==> src/rtl/mxv_cmd_loader_pkg.sv <==
// Shared framing constants and enums for the MxV command loader.
// Command codes and FSM states are reused by the operation unit.
package mxv_cmd_loader_pkg;

  localparam logic [7:0] SOF_BYTE  = 8'hFE;
  localparam logic [7:0] EOF_BYTE  = 8'hEF;
  localparam logic [7:0] FILL_BYTE = 8'hFF;

  typedef enum logic [7:0] {
    SET_SIZE = 8'h01,
    CLEAR    = 8'h02,
    START    = 8'h03,
    LOAD_VEC = 8'h04,
    LOAD_MAT = 8'h05
  } cmd_t;

  typedef enum logic [2:0] {
    S_IDLE,
    S_LEN,
    S_CMD,
    S_PAYLOAD,
    S_EOF,
    S_ERR
  } loader_state_t;

endpackage

==> src/rtl/mxv_rc_counter.sv <==
// Row/column counter; the column wraps at i_limit-1 and carries into the row.
// Shared with the operation unit for its own matrix walk.
module mxv_rc_counter #(
  parameter int AW = 3,
  parameter int LW = 4
) (
  input  logic          clk,
  input  logic          rst,
  input  logic          i_clr,
  input  logic          i_inc,
  input  logic [LW-1:0] i_limit,
  output logic [AW-1:0] o_row,
  output logic [AW-1:0] o_col
);

  logic w_last;

  assign w_last = (LW'(o_col) == i_limit - LW'(1));

  always_ff @(posedge clk or posedge rst) begin
    if (rst) begin
      o_row <= '0;
      o_col <= '0;
    end else if (i_clr) begin
      o_row <= '0;
      o_col <= '0;
    end else if (i_inc) begin
      if (w_last) begin
        o_col <= '0;
        o_row <= o_row + AW'(1);
      end else begin
        o_col <= o_col + AW'(1);
      end
    end
  end

endmodule

==> src/rtl/mxv_cmd_loader.sv <==
// Framed command parser feeding the MxV row/vector RAMs.
// Optional MXV_CMD_TIMEOUT_EN abandons frames idle for TIMEOUT_CYC cycles.
module mxv_cmd_loader
  import mxv_cmd_loader_pkg::*;
#(
  parameter int MAX_N       = 8,
  parameter int DATA_W      = 8,
  parameter int TIMEOUT_CYC = 100000,
  localparam int NW = $clog2(MAX_N + 1),
  localparam int AW = (MAX_N > 1) ? $clog2(MAX_N) : 1
) (
  input  logic              clk,
  input  logic              rst,
  input  logic [7:0]        rx_data,
  input  logic              rx_valid,
  input  logic              op_done,
  output logic [NW-1:0]     size_n,
  output logic [MAX_N-1:0]  row_we,
  output logic              vec_we,
  output logic [AW-1:0]     wr_addr,
  output logic [DATA_W-1:0] wr_data,
  output logic              start_op,
  output logic              clear_req,
  output logic              busy,
  output logic              frame_err
);

  loader_state_t r_state, w_next;
  logic [7:0]    r_len, r_rem;
  cmd_t          r_cmd;
  logic [NW-1:0] r_newn;
  logic          r_sup;
  logic [AW-1:0] w_row, w_col;
  logic [7:0]    w_pay;
  logic [15:0]   w_nn;
  logic          w_ok, w_to;
  logic          w_vec, w_mat, w_inc, w_rcclr, w_sup;
  logic          w_fire, w_clr, w_setn, w_newn;

  assign w_pay = r_len - 8'd2;
  assign w_nn  = 16'(size_n) * 16'(size_n);

  mxv_rc_counter #(.AW(AW), .LW(NW)) u_rc (
    .clk     (clk),
    .rst     (rst),
    .i_clr   (w_rcclr),
    .i_inc   (w_inc),
    .i_limit (size_n),
    .o_row   (w_row),
    .o_col   (w_col)
  );

`ifdef MXV_CMD_TIMEOUT_EN
  localparam int IW = $clog2(TIMEOUT_CYC + 1);
  logic [IW-1:0] r_idle;
  logic          w_open;

  assign w_open = (r_state != S_IDLE) && (r_state != S_ERR);
  assign w_to   = w_open && !rx_valid && (r_idle == IW'(TIMEOUT_CYC));

  always_ff @(posedge clk or posedge rst) begin
    if (rst)
      r_idle <= '0;
    else if (rx_valid || !w_open)
      r_idle <= '0;
    else if (r_idle != IW'(TIMEOUT_CYC))
      r_idle <= r_idle + IW'(1);
  end
`else
  assign w_to = (TIMEOUT_CYC < 0);
`endif

  always_ff @(posedge clk or posedge rst) begin
    if (rst) r_state <= S_IDLE;
    else     r_state <= w_next;
  end

  always_comb begin
    w_next  = r_state;
    w_ok    = 1'b0;
    w_vec   = 1'b0;
    w_mat   = 1'b0;
    w_inc   = 1'b0;
    w_rcclr = 1'b0;
    w_sup   = 1'b0;
    w_fire  = 1'b0;
    w_clr   = 1'b0;
    w_setn  = 1'b0;
    w_newn  = 1'b0;
    unique case (r_state)
      S_IDLE: begin
        if (rx_valid && rx_data == SOF_BYTE) w_next = S_LEN;
      end
      S_LEN: begin
        if (rx_valid) begin
          w_ok = (rx_data >= 8'd2) &&
                 (16'(rx_data) <= 16'(MAX_N * MAX_N + 2));
          w_next = w_ok ? S_CMD : S_ERR;
        end
      end
      S_CMD: begin
        if (rx_valid) begin
          w_rcclr = 1'b1;
          unique case (rx_data)
            SET_SIZE:      w_ok = (r_len == 8'd3);
            CLEAR, START:  w_ok = (r_len == 8'd2);
            LOAD_VEC:      w_ok = ({8'd0, w_pay} == 16'(size_n));
            LOAD_MAT:      w_ok = ({8'd0, w_pay} == w_nn);
            default:       w_ok = 1'b0;
          endcase
          if (!w_ok)               w_next = S_ERR;
          else if (r_rem == 8'd1)  w_next = S_EOF;
          else                     w_next = S_PAYLOAD;
        end
      end
      S_PAYLOAD: begin
        if (rx_valid) begin
          w_next = (r_rem == 8'd2) ? S_EOF : S_PAYLOAD;
          if (r_cmd == SET_SIZE) begin
            w_newn = 1'b1;
            if (rx_data == 8'd0 || 16'(rx_data) > 16'(MAX_N))
              w_next = S_ERR;
          end else begin
            w_inc = 1'b1;
            w_sup = busy;
            w_vec = !busy && (r_cmd == LOAD_VEC);
            w_mat = !busy && (r_cmd == LOAD_MAT);
          end
        end
      end
      S_EOF: begin
        if (rx_valid) begin
          w_next = S_IDLE;
          if (rx_data != EOF_BYTE)
            w_next = S_ERR;
          else if (r_cmd == SET_SIZE)
            w_setn = 1'b1;
          else if (r_cmd == CLEAR)
            w_clr = 1'b1;
          else if (r_cmd == START) begin
            if (busy) w_next = S_ERR;
            else      w_fire = 1'b1;
          end else if (r_sup)
            w_next = S_ERR;
        end
      end
      S_ERR:   w_next = S_IDLE;
      default: w_next = S_IDLE;
    endcase
    if (w_to) w_next = S_ERR;
  end

  always_ff @(posedge clk or posedge rst) begin
    if (rst) begin
      r_len  <= '0;
      r_rem  <= '0;
      r_cmd  <= SET_SIZE;
      r_newn <= '0;
      r_sup  <= 1'b0;
    end else begin
      if (r_state == S_LEN && rx_valid) begin
        r_len <= rx_data;
        r_rem <= rx_data - 8'd1;
      end
      if (w_rcclr) begin
        r_cmd <= cmd_t'(rx_data);
        r_sup <= 1'b0;
      end
      if (r_state == S_PAYLOAD && rx_valid) r_rem <= r_rem - 8'd1;
      if (w_newn) r_newn <= NW'(rx_data);
      if (w_sup)  r_sup  <= 1'b1;
    end
  end

  // op_done landing on the start_op cycle belongs to the previous run
  always_ff @(posedge clk or posedge rst) begin
    if (rst) begin
      size_n    <= NW'(MAX_N);
      row_we    <= '0;
      vec_we    <= 1'b0;
      wr_addr   <= '0;
      wr_data   <= '0;
      start_op  <= 1'b0;
      clear_req <= 1'b0;
      busy      <= 1'b0;
      frame_err <= 1'b0;
    end else begin
      row_we    <= w_mat ? (MAX_N'(1) << w_row) : '0;
      vec_we    <= w_vec;
      start_op  <= w_fire;
      clear_req <= w_clr;
      busy      <= w_fire | (busy & ~(op_done & ~start_op));
      frame_err <= (w_next == S_ERR) && (r_state != S_ERR);
      if (w_setn) size_n <= r_newn;
      if (w_vec || w_mat) begin
        wr_addr <= w_col;
        wr_data <= DATA_W'(rx_data);
      end
    end
  end

endmodule

==> config.mk <==
export PLATFORM = asap7
export DESIGN_NAME = mxv_cmd_loader
export DESIGN_NICKNAME = d
export VERILOG_FILES = /design/src/rtl/mxv_cmd_loader_pkg.sv /design/src/rtl/mxv_rc_counter.sv /design/src/rtl/mxv_cmd_loader.sv
export SDC_FILE = /design/constraint.sdc
export NUM_CORES = 1
export LEC_CHECK = 0
export BUFFER_PORTS_ARGS = -buffer_cell BUFx4_ASAP7_75t_R
export CORE_MARGIN = 1.5
export CORE_UTILIZATION = 53
export CORNER = BC
export DETAILED_ROUTE_END_ITERATION = 10
export PLACE_DENSITY = 0.77
export SYNTH_ARGS = -nofsm -noshare
export SYNTH_HDL_FRONTEND = slang
export SYNTH_SLANG_ARGS = --single-unit
==> constraint.sdc <==
# times in ps, capacitances in fF
create_clock -name clk -period 740 [get_ports clk]
set_input_delay 148 -clock clk [delete_from_list [all_inputs] [get_ports clk]]
set_output_delay 148 -clock clk [all_outputs]
set_load 1 [all_outputs]
After elaboration in Yosys (flattened, before gate mapping):

Index checks and enable logic that the tools add are counted.

* output and inout bits: 28
* word-level logic and storage cells: 140
* flip-flop bits (word level): 66
* bits of input ports: 12

* multipliers: 1
* equality and inequality tests: 25
* mux-type cells: 64
* $lt $le $gt $ge: 3
* reduce and logical (&&, ||, !) cells: 18
* shifts and indexed selects: 1
* add/sub/neg operators: 6
* bitwise logic cells: 5

Operators with widths (count)
* $mux W3: 23
* $eq A8 B2 Y1 const B: 7
* $mux W1: 36
* $eq A8 B3 Y1 const B: 4
* $eq A8 B1 Y1 const B: 3
* $mux W8: 3
* $sub A8 B1 Y8 const B: 2
* $pmux W3 S5: 1
* $eq A8 B4 Y1: 1
* $eq A8 B8 Y1: 1
* $eq A8 B8 Y1 const B: 1
* $ge A8 B2 Y1 const B: 1
* $gt A8 B4 Y1 const B: 1
* $le A8 B7 Y1 const B: 1
* $logic_not A8 Y1: 1
* $mul A4 B4 Y8: 1
* $ne A8 B8 Y1 const B: 1
* $reduce_bool A2 Y1: 4
* $shl A1 B3 Y8 const A: 1
* $sub A8 B2 Y8 const B: 1
* $logic_and A1 B1 Y1: 7
* $add A3 B1 Y3 const B: 2
* $eq A3 B2 Y1 const B: 2
* $eq A3 B3 Y1 const B: 2
* 13 further kinds: 16

Depth between registers and ports, before layout:

Gate-level depths: netlist (run 1).

* depth after elaboration: 10
* depth in mapped cells: 9
* depth with buffers taken out: 7

By module:

A second synthesis (run 1) with hierarchy kept.

* cells, all modules: 428
* area, all modules: 58.932 sq um

By module, submodules not included
* mxv_cmd_loader: times used 1, area each 52.357 sq um, cells each 378
* mxv_rc_counter: times used 1, area each 6.576 sq um, cells each 50

Worst setup path after synthesis (run 1):

No wires, ideal clock.

* path kind: input -> register
* from: in rx_data[4]
* to: reg frame_err
* path buffers: 2
* path slack: 383.1 ps
* data required time: 734.7 ps
* cell stages on the path: 9
* arrival time: 351.6 ps
* cell sequence: BUFx3 > OR4x1 > OR5x1 > BUFx6f > OA21x2 > AO21x1 > OR5x1 > OA31x2 > AO22x2

* word-level cells in the longest chain between the ends: 10

Ends and longest elaborated chain
* from (decl): RTL line mxv_cmd_loader.sv:14 `input logic [7:0] rx_data,`
* $eq A8 B2 Y1: RTL line mxv_cmd_loader.sv:104 `unique case (rx_data)`
* $reduce_or A2 Y1: RTL line mxv_cmd_loader.sv:104
* $pmux W1 S4: RTL line mxv_cmd_loader.sv:104
* $mux W1: RTL line mxv_cmd_loader.sv:102 `if (rx_valid) begin`
* $mux W1: RTL line mxv_cmd_loader.sv:90 `unique case (r_state)`
* $mux W3: RTL line mxv_cmd_loader.sv:111 `if (!w_ok) w_next = S_ERR;`
* $mux W3: RTL line mxv_cmd_loader.sv:102
* $pmux W3 S5 *: RTL line mxv_cmd_loader.sv:90
* $eq A3 B3 Y1 *: RTL line mxv_cmd_loader.sv:193 `frame_err <= (w_next == S_ERR) && (r_state != S_ERR);`
* $logic_and A1 B1 Y1 *: RTL line mxv_cmd_loader.sv:193
* to (signal assigned): RTL line mxv_cmd_loader.sv:193
* to (decl): RTL line mxv_cmd_loader.sv:25 `output logic frame_err`

Mark *: on every way between the ends. The rest lies on a longest branch, timed or not. The select of a mux whose other input is x is not followed.
A chain may end at the register's enable or synchronous reset.

Worst setup path in the final report (run 1):

* from: in rx_data[6]
* to: reg r_state[1]

* word-level cells in the longest chain between the ends: 8

Ends and longest elaborated chain
* $eq A8 B2 Y1: RTL line mxv_cmd_loader.sv:104
* $reduce_or A2 Y1: RTL line mxv_cmd_loader.sv:104
* $pmux W1 S4: RTL line mxv_cmd_loader.sv:104
* $mux W1: RTL line mxv_cmd_loader.sv:102
* $mux W1: RTL line mxv_cmd_loader.sv:90
* $mux W3: RTL line mxv_cmd_loader.sv:111
* $mux W3: RTL line mxv_cmd_loader.sv:102
* $pmux W3 S5 *: RTL line mxv_cmd_loader.sv:90
* named net w_next[1]: RTL line mxv_cmd_loader.sv:28 `loader_state_t r_state, w_next;`
* to (signal assigned): RTL line mxv_cmd_loader.sv:75 `else r_state <= w_next;`
* to (decl): RTL line mxv_cmd_loader.sv:28

The timed path passes the listed nets; every way through them passes the cells marked *. The select of a mux whose other input is x is not followed.

==> impl_results.md, run 1 <==
- Fin nets: between 500 and 600
- Fillcell total: between 500 and 600
- Simple-gate share of the synthesized area: 0.2152
- H-tree Lvls: 3
- Detail Route Antenna Nets: 0
- Die W: between 10 and 15 um
- Setup bufs post-CTS: 0
- Synth warn: 1
- FMAX: 2932 MHz
- Final instance area: about 68 um2
- Power Dens Cells: just under 7000 nW/um2
- CTS resizes: 0
- Crit path buf inv count: 1
- Clk Latency, worst-skew pair: slightly below 50 ps
- Sw frac: 0.3916
- Max_cap viols: 0
- Crit-path most repeated cell: OR5x1
- Tmin final: approximately 340 ps
- IO Port Bufs: 39
- CP endpoint kind: register
- Vias: 4217
- Synth cell types: 36
- Int Power: 285.0 uW
- Pre-Repair DR Iteration Count: 4
- Clk pwr share: 0.181
- Syn avg cell area: 0.1354 um2
- Mapped cell area: ~60 um2
- Combinational share of power: 0.398
- # rows: 38
- Die Y: approximately 14 um
- First-pass GRT wire length: around 1900 um
- Gate count after technology mapping: 440
- M4 routed WL: 109 um
- Net Switching: about 180 uW
- Post-synth top area share: 0.4201
- Placer Congestion: approximately 0.56
- Post-CTS Hold Buffers: 0
- Yosys top cell by area: DFFASRHQNx1
- Synth area leaders: DFFASRHQNx1 (42%), OA21x2 (6.9%), AO21x1 (6.3%), NAND2x1 (5.6%), INVx1 (4.5%)
- Diode count: 0
- CP peak stage delay: 60 ps
- Area delta synth->final: 13.49%
- Async SR Flop Fraction: 1.000
- CP max stage cell: OR5x1
- Hold WS: 38.54 ps
- XOR/XNOR Fraction of Synth Area: 0.05141
- Hold Fails Final Rpt: 0
- Routed wire per std cell: 1.923 um
- CTS Buf Count: 9
- Normalized max-slew margin: 0.2851
- Global Route Usage Sum: 0.07942
- Sequential share of the synthesized area: 0.4201
- Core footprint: around 110 um2
- HP Class: reg -> reg
- Placed insts: a little under 600
- HPWL after DPL: ~900 um
- # DRC: 0
- Finish-stage setup viols: 0
- Outcome: finished clean
- Arrival time at the worst endpoint: between 300 and 400 ps
- Pleak: roughly 36 nW
- Top FF cell, synth: DFFASRHQNx1
- CTS Sinks: 66
- IO Count: 40
- Reg power frac: 0.421
- Share of cells above drive strength 1: 0.2750
- Critical Path RT: a little under 800 ps
- Max Slew Vio Count: 0
- CTS Root Cell: BUFx2
- Placement Cell Area: roughly 66 um2
- Clock transition at path regs: 26 ps
- Worst slew pin tran: around 230 ps
- Combinational family with the most area after synthesis: compound AO/OA/AOI/OAI gates
- Via density: roughly 6.9
- Final Cycle Share: 0.4608
- M2 wire length: between 400 and 500 um
- Top delay family on crit path: simple AND/OR/NAND/NOR gates
- Critical-path cell list: BUFx4, OR4x1, OR5x1, OA21x2, AO21x1, OR5x1, OA31x2, OAI21x1
- Commonest cells after routing, fill and taps aside: DFFASRHQNx1 (66), TIEHIx1 (66), INVx1 (60)
- Pin count of the biggest net entering global routing: 67
- Final Skew: about 5.2 ps
- Fin cells: between 600 and 700
- CTS tree: done
- DR iter-0 viols: 134
- Total Routed Length: 1167 um
- M3 Wirelength: 582 um
- GR Overflow Total: 0
- Crit path max fanout: 10
- Crit Path Class: in -> reg
- Yosys reg bits: 66
- Adder-cell area share of the yosys netlist: 0
- Deepest clock path buffer count: 2
- VDD IR-drop max: 1.998 mV
- RSZ-0062 raised after global routing: no
- Setup tns final: 0 ps
- Post-synthesis compound-gate area fraction: 0.2272
- Initial core utilization: 0.5485
- Startpoint Class: input pin
- Die area: 185.0 um2
- Vias in the first global route: ~3900
==> state kept, by name, summed over array words and instances (netlist names) <==
signal and cells:
wr_addr 3, u_rc.o_col 3, u_rc.o_row 3, r_sup 1, r_newn 4, frame_err 1
vec_we 1, busy 1, r_state 3, size_n 4, r_rem 8, clear_req 1
row_we 8, r_cmd 8, start_op 1, wr_data 8, r_len 8
==> synthesized netlist by cell type (4+ instances only) <==
master and instances:
NAND2x1 38, AO32x1 5, DFFASRHQNx1 66, AND4x1 11
AOI211x1 5, OAI21x1 6, OA21x2 40, AOI21x1 7
OR5x1 5, AO21x1 43, NOR2x1 8, XOR2x2 7
XNOR2x2 11, OR4x1 4, OAI22x1 4, BUFx6f 4
BUFx2 24, OR2x2 5, AND2x2 17, AND3x1 28
AND5x1 7, OR3x1 17, INVx1 61
==> final cells by class <==
cell class	instances	area, um2	area share
Inverter	61	2.683	0.03969
Multi-Input combinational cell	283	29.41	0.4351
Clock inverter	5	0.4374	0.006471
Timing Repair Buffer	39	3.980	0.05889
Tie cell	66	2.887	0.04271
Sequential cell	66	25.02	0.3701
Tap cell	76	2.216	0.03279
Clock buffer	11	0.9623	0.01424
==> metal layers <==
layer / track usage / part of all wire / up-vias
M1: - / - / 1606
M2: 0.1838 / 0.38 / 2332
M3: 0.1610 / 0.50 / 248
M4: 0.01784 / 0.093 / 31
M5: 0.02459 / 0.029 / 0
M6: 0 / 0 / 0
M7: 0 / 0 / -
==> final timing paths <==
| check | start | end | slack, ps | cells after the start |
|---|---|---|---|---|
| worst max-delay path | rx_data[6] | r_state[1] | 399 | 8 |
| worst min-delay path | r_sup | r_sup | 39 | 1 |
| worst max register to register | r_state[1] | u_rc.o_col[2] | 427 | 7 |
| worst min register to register | r_sup | r_sup | 39 | 1 |
| max in group asynchronous | rst | r_cmd[0] | 509 | 2 |
| min in group asynchronous | rst | u_rc.o_col[2] | 148 | 2 |
==> power by group through the flow <==
stage | clock network, mW | registers, mW | logic (mW)
4_1_cts | 0.0856 | 0.197 | 0.186
3_3_place_gp | 0 | 0.200 | 0.183
5_1_grt | 0.0902 | 0.200 | 0.195
3_5_place_dp | 0 | 0.200 | 0.186
2_1_floorplan | 0 | 0.187 | 0.180
6_report | 0.0847 | 0.197 | 0.186
==> cells by family (layout without fill, tap and decap cells) <==
| group | count (synthesis) | count (layout) |
|---|---|---|
| flip-flops | 66 | 66 |
| AO/OA/AOI/OAI | 124 | 124 |
| buffers and inverters | 90 | 116 |
| other | 1 | 66 |
| AND/OR/NAND/NOR | 140 | 140 |
| XOR/XNOR | 19 | 19 |
==> metrics by stage <==
step | worst slack [ps] | power (mW) | utilization
after floorplan | 383.1 | 0.3674 | -
after global placement | 354.9 | 0.3824 | 0.6096
after detailed placement | 351.0 | 0.3859 | 0.6096
after CTS | 402.0 | 0.4686 | 0.6224
after global routing | 398.5 | 0.4853 | 0.6224
final | 399.0 | 0.4685 | 0.6224
(Power assumes the default switching activity.)
==> run 2, diff against run 1 <==
--- a/config.mk
+++ b/config.mk
@@ -10,7 +10,7 @@
 export CORE_UTILIZATION = 53
 export CORNER = BC
 export DETAILED_ROUTE_END_ITERATION = 10
-export PLACE_DENSITY = 0.77
+export PLACE_DENSITY = 0.8
 export SYNTH_ARGS = -nofsm -noshare
 export SYNTH_HDL_FRONTEND = slang
 export SYNTH_SLANG_ARGS = --single-unit
==> constraint.sdc (replaced) <==
# times in ps, capacitances in fF
create_clock -name clk -period 310 [get_ports clk]
set_input_delay 62 -clock clk [delete_from_list [all_inputs] [get_ports clk]]
set_output_delay 62 -clock clk [all_outputs]
set_load 1 [all_outputs]
==> run 2 against run 1 <==
Against the previous run: sequential power rose by 140%; clock skew is 1.5 ps lower; register-to-register slack lost 370 ps; worst setup slack got worse by 340 ps; sequential share of layout area fell by 0.45 points; largest cell class unchanged; largest power group unchanged.
==> impl_results.md, run 2 (synthesis gave the netlist of run 1 again) <==
- CTS resizes: 0 (unchanged)
- Routed wire per std cell: 1.877 um (-2.4%)
- Post-CTS Hold Buffers: 0 (unchanged)
- Power Dens Cells: 16180 nW/um2 (+130%)
- IO Port Bufs: 39 (unchanged)
- Diode count: 0 (unchanged)
- Via density: 7.006 (+0.85%)
- Clock transition at path regs: 23 ps (-3 ps)
- Total Routed Length: 1160 um (-0.60%)
- VDD IR-drop max: 4.717 mV (+140%)
- IO Count: 40 (unchanged)
- Top delay family on crit path: simple AND/OR/NAND/NOR gates
- DR iter-0 viols: 102 (-24%)
- Critical-path cell list: INVx1, AND2x2, AND3x1, AND5x1, NAND2x1, OA21x2
- Setup bufs post-CTS: 0 (unchanged)
- Die area: 185.0 um2 (unchanged)
- Pre-Repair DR Iteration Count: 4 (unchanged)
- Pleak: 36.79 nW (+2.7%)
- First-pass GRT wire length: 1882 um (-0.32%)
- Area delta synth->final: 14.88%
- CP max stage cell: DFFASRHQNx1
- Vias in the first global route: 3860 (-0.26%)
- Die W: 13.60 um (unchanged)
- HP Class: in -> async
- CTS Sinks: 66 (unchanged)
- Crit Path Class: reg -> reg
- Detail Route Antenna Nets: 0 (unchanged)
- CTS tree: done
- RSZ-0062 raised after global routing: no
- FMAX: between 3000 and 4000 MHz
- RR Startpoint: r_state[0]
- CTS Root Cell: BUFx2
- Hold Fails Final Rpt: 0 (unchanged)
- Fin nets: 549 (+2.0%)
- Final Cycle Share: 0.8154
- R2R Setup Slk: 57 ps (-370 ps)
- Sw frac: 0.3840 (-0.007605)
- CTS Buf Count: 9 (unchanged)
- Combinational share of power: 0.413 (+0.015)
- Initial core utilization: 0.5485 (unchanged)
- Path depth of the worst reg2reg path: 6 (-1)
- Crit path max fanout: 11 (+1)
- Clk Latency, worst-skew pair: 46 ps (-2 ps)
- Pin count of the biggest net entering global routing: 28 (-58%)
- Finish-stage setup viols: 0 (unchanged)
- Placed insts: 602 (+1.9%)
- # DRC: 0 (unchanged)
- Fin cells: 618 (+1.8%)
- Global Route Usage Sum: 0.07949 (about the same)
- Crit path buf inv count: 1 (unchanged)
- Arrival time at the worst endpoint: 295 ps (-81 ps)
- Core footprint: 108.6 um2 (unchanged)
- Placer Congestion: 0.5552 (-0.22%)
- CP peak stage delay: 59 ps (about the same)
- Tmin final: around 250 ps
- Share of cells above drive strength 1: 0.2897 (+0.01471)
- HPWL after DPL: 885.4 um (+1.1%)
- Final Skew: 3.692 ps (-1.540 ps)
- Vias: 4330 (+2.7%)
- Commonest cells after routing, fill and taps aside: DFFASRHQNx1 (66), TIEHIx1 (66), INVx1 (60)
- CP endpoint kind: register
- Die Y: 13.60 um (unchanged)
- Net Switching: 425.3 uW (+130%)
- Worst slew pin tran: 117.6 ps (-111.1 ps)
- Max_cap viols: 0 (unchanged)
- # rows: 38 (unchanged)
- Normalized max-slew margin: 0.6324 (+0.3473)
- Deepest clock path buffer count: 2 (unchanged)
- Int Power: 682.0 uW (+140%)
- Max Slew Vio Count: 0 (unchanged)
- Outcome: finished clean
- Critical Path RT: 352 ps (-422 ps)
- FF-to-FF End: wr_data[5]
- Fillcell total: 572 (+1.8%)
- Setup tns final: 0 ps (unchanged)
- Startpoint Class: register
- GR Overflow Total: 0 (unchanged)
- Clk pwr share: 0.167 (-0.014)
- H-tree Lvls: 3 (unchanged)
- Reg power frac: 0.419 (-0.002)
==> run 2: layer usage <==
layer  wire [um]  vias up  GRT usage
M7             0        -          0
M6             0        0          0
M5            21        0    0.02146
M4           134       24    0.01849
M3           566      320     0.1564
M2           438     2358     0.1920
M1             -     1628          -
==> run 2: stage by stage <==
stage               hold slack, ps  utilization  setup WS, ps  power [mW]  instance area (um2)
floorplan                    37.49            -         39.10      0.8770                62.40
global route                 32.53       0.6301         50.03       1.147                68.42
detailed placement           38.91       0.6184         16.50      0.9251                67.16
global placement             38.84       0.6184         19.40      0.9176                67.16
finish                       35.45       0.6301         57.23       1.107                68.42
CTS                          34.79       0.6301         59.04       1.104                68.42
==> run 2: how the worst max path moves through the flow <==
stage | start | to | cells after the start
after detailed placement | rx_data[7] | frame_err | 8
after floorplan | rx_data[4] | frame_err | 9
after global placement | rx_data[7] | frame_err | 8
after CTS | r_len[1] | frame_err | 7
final | r_state[0] | wr_data[5] | 6
after global routing | size_n[1] | u_rc.o_row[1] | 7
==> run 2: power groups by stage <==
stage	registers [mW]	clock network, mW	logic [mW]
final	0.464	0.185	0.457
after CTS	0.463	0.186	0.455
after global placement	0.470	0	0.448
after floorplan	0.446	0	0.431
after global routing	0.472	0.197	0.478
after detailed placement	0.471	0	0.454
==> run 2: layout make-up <==
| cell class | instances | area (um2) | share of cell area |
|---|---|---|---|
| clock buffers | 14 | 1.123 | 0.01641 |
| clock inverters | 2 | 0.1458 | 0.002131 |
| inverters | 61 | 2.683 | 0.03921 |
| multi-input cells | 283 | 29.41 | 0.4298 |
| flip-flops and latches | 66 | 25.02 | 0.3657 |
| well taps | 76 | 2.216 | 0.03239 |
| tie cells | 66 | 2.887 | 0.04219 |
| repair buffers | 50 | 4.943 | 0.07224 |
==> run 3, diff against run 2 <==
--- a/config.mk
+++ b/config.mk
@@ -5,12 +5,13 @@
 export SDC_FILE = /design/constraint.sdc
 export NUM_CORES = 1
 export LEC_CHECK = 0
+export ABC_AREA = 1
 export BUFFER_PORTS_ARGS = -buffer_cell BUFx4_ASAP7_75t_R
 export CORE_MARGIN = 1.5
 export CORE_UTILIZATION = 53
 export CORNER = BC
 export DETAILED_ROUTE_END_ITERATION = 10
-export PLACE_DENSITY = 0.8
+export PLACE_DENSITY = 0.77
 export SYNTH_ARGS = -nofsm -noshare
 export SYNTH_HDL_FRONTEND = slang
 export SYNTH_SLANG_ARGS = --single-unit
==> constraint.sdc (replaced) <==
# times in ps, capacitances in fF
create_clock -name clk -period 250 [get_ports clk]
set_input_delay 50 -clock clk [delete_from_list [all_inputs] [get_ports clk]]
set_output_delay 50 -clock clk [all_outputs]
set_load 1 [all_outputs]
==> run 3 against run 2 <==
Against the previous run: synthesized cell count is 8.6% higher; count of clock-buffer cells in the layout stayed put; clock skew shrank 0.54 ps; sequential share of layout area decreased by 2.6 points; die area is 3.6% higher; routed wire length rose by 2.5%; utilization grew 1.7 points; fmax increased by 5.3%; via count up 0.62%; critical path depth is 5 higher; area after synthesis is 4.7% higher.
==> impl_results.md, run 3 <==
- Outcome: finished clean
- Detail Route Antenna Nets: 0 (unchanged)
- Max_cap viols: 0 (unchanged)
- Power Dens Cells: 22230 nW/um2 (+37%)
- M4 routed WL: 105 um (-22%)
- Mapped cell area: 62.33 um2 (+4.7%)
- HPWL after DPL: 948.9 um (+7.2%)
- Register area: 25.02 um2 (unchanged)
- DR iter-0 viols: 84 (-18%)
- Hold Fails Final Rpt: 0 (unchanged)
- Area delta synth->final: 18.01%
- Top sig layer: M5
- Setup bufs post-CTS: 0 (unchanged)
- Pre-CTS WS: 3.192 ps (-13.30 ps)
- Arrival time at the worst endpoint: 273 ps (-22 ps)
- CTS Root Cell: BUFx4
- FMAX: 4168 MHz (+5.3%)
- Synth area leaders: DFFASRHQNx1 (40%), NOR2x1 (9.4%), NAND2x1 (6.0%), AO21x1 (5.8%), INVx1 (5.2%)
- Normalized max-slew margin: 0.6927 (+0.06030)
- Die area: 191.7 um2 (+3.6%)
- Finish-stage setup viols: 0 (unchanged)
- CTS tree: done
- Final Skew: 3.148 ps (-0.5443 ps)
- Worst Setup EP: frame_err
- Routed wire per std cell: 1.756 um (-6.4%)
- HP Class: in -> async
- VDD IR-drop max: 7.905 mV (+68%)
- Clock transition at path regs: 17 ps (-6 ps)
- Vias in the first global route: 4079 (+5.7%)
- Clk Latency, worst-skew pair: 47 ps (about the same)
- CTS resizes: 0 (unchanged)
- M2 wire length: 419 um (-4.3%)
- Worst setup slack after layout: 10.06 ps (-47.17 ps)
- # DRC: 0 (unchanged)
- Initial core utilization: 0.5481 (about the same)
- Share of cells above drive strength 1: 0.2270 (-0.06262)
- R2R Setup Slk: 10 ps (-47 ps)
- Critical Path RT: 283 ps (-69 ps)
- Multi-input gate area: 31.74 um2 (+7.9%)
- Deepest clock path buffer count: 2 (unchanged)
- CTS Sinks: 66 (unchanged)
- Commonest cells after routing, fill and taps aside: INVx1 (73), NOR2x1 (67), DFFASRHQNx1 (66), TIEHIx1 (66), BUFx4 (48)
- IO Port Bufs: 39 (unchanged)
- Top FF cell, synth: DFFASRHQNx1
- Post-CTS Hold Buffers: 0 (unchanged)
- Diode count: 0 (unchanged)
- Setup tns final: 0 ps (unchanged)
- Pre-Repair DR Iteration Count: 4 (unchanged)
- Worst slew pin tran: 98.35 ps (-19.30 ps)
- Tmin final: 239.9 ps (-12.83 ps)
- Via density: 6.436 (-8.1%)
- FF-to-FF End: frame_err
- Die Y: 13.84 um (+1.8%)
- Pleak: 40.30 nW (+9.5%)
- CTS Buf Count: 9 (unchanged)
- Most common cell after layout, fill and taps aside: INVx1
- Post-synth top cells: INVx1 (74), NOR2x1 (67), DFFASRHQNx1 (66)
- RR Startpoint: r_len[2]
- IO Count: 40 (unchanged)
- Global Route Usage Sum: 0.07766 (-0.001838)
- Fillcell total: 599 (+4.7%)
- Max Slew Vio Count: 0 (unchanged)
- Post-synth top area share: 0.4014 (-0.01867)
- Async SR Flop Fraction: 1.000 (unchanged)
- CP endpoint kind: register
- Fin nets: 606 (+10%)
- Yosys top cell by area: DFFASRHQNx1
- Path depth of the worst reg2reg path: 11 (+5)
- Placer Congestion: 0.5251 (-5.4%)
- Gate count after technology mapping: 478 (+8.6%)
- Synth warn: 1 (unchanged)
- Pin count of the biggest net entering global routing: 35 (+25%)
- Crit Path Class: reg -> reg
- Syn avg cell area: 0.1304 um2 (-3.7%)
- Core footprint: 113.7 um2 (+4.7%)
- Crit path max fanout: 4 (-7)
- GR Overflow Total: 0 (unchanged)
- H-tree Lvls: 3 (unchanged)
- First-pass GRT wire length: 1977 um (+5.0%)
- Synth cell types: 33 (-8.3%)
- Vias: 4357 (+0.62%)
- RSZ-0062 raised after global routing: no
- Final Cycle Share: 0.9598 (+0.1444)
- Die W: 13.84 um (+1.8%)
- # rows: 39 (+2.6%)
- Startpoint Class: register
- Total Routed Length: 1189 um (+2.5%)
- Sequential share of the synthesized area: 0.4014 (-0.01867)
- Critical Path Start: r_len[2]
- M3 Wirelength: 630 um (+11%)
- Most frequent cell after synthesis: INVx1
- Yosys reg bits: 66 (unchanged)
==> run 3: how the worst min path moves through the flow <==
stage | cells past startpoint | from | slack, ps | end
final | 2 | rst | 23 | u_rc.o_col[1]
after global routing | 2 | rst | 22 | vec_we
after CTS | 2 | rx_valid | 24 | clear_req
after detailed placement | 1 | r_rem[6] | 45 | r_rem[6]
after global placement | 1 | r_rem[6] | 45 | r_rem[6]
after floorplan | 1 | u_rc.o_col[0] | 42 | u_rc.o_col[0]
==> run 3: final cells by class <==
type                       instances  area share
inverter                          81     0.05114
clock inverter                     2    0.002577
timing repair buffer              60     0.07988
tie                               66     0.03925
tap                               78     0.03092
sequential                        66      0.3401
multi-input combinational        310      0.4315
clock buffer                      14     0.02458
==> run 3: routing by layer <==
metal  vias to the layer above  global-route usage
M1                        1695                   -
M2                        2358              0.1696
M3                         259              0.1646
M4                          45             0.01858
M5                           0             0.02432
M6                           0                   0
M7                           -                   0
==> run 3: worst max-delay path: stages (launching register included) <==
cell         delay (ps)
DFFASRHQNx1          51
NAND2x1              25
NOR2x1               23
NAND2x1              22
NAND2x1               9
XOR2x2               25
AOI21x1               8
NAND2x1              12
OAI21x1              12
NAND2x1              15
AOI21x1              11
NOR2x1               10
==> run 3: power by group <==
group | switching (mW) | internal, mW
clock | 0.150 | 0.186
sequential | 0.119 | 0.471
combinational | 0.383 | 0.326
==> run 3: cell families after synthesis <==
logic type | count (synthesis) | share of synthesized area
buf+inv | 101 | 0.08865
simple gates | 193 | 0.3004
xor+xnor | 13 | 0.03345
flops | 66 | 0.4014
other cells | 1 | 0.0007018
compound gates | 104 | 0.1754
==> run 3: metrics by stage <==
stage            util  instances  power, mW  hold WS (ps)  cell area (um2)
4_1_cts        0.6468        677      1.635         23.59            73.56
3_5_place_dp   0.6292        661      1.304         44.97            71.56
2_1_floorplan       -        543      1.208         42.22            65.17
5_1_grt        0.6468        677      1.691         22.12            73.56
6_report       0.6468        677      1.635         23.02            73.56
3_3_place_gp   0.6292        661      1.289         44.79            71.56
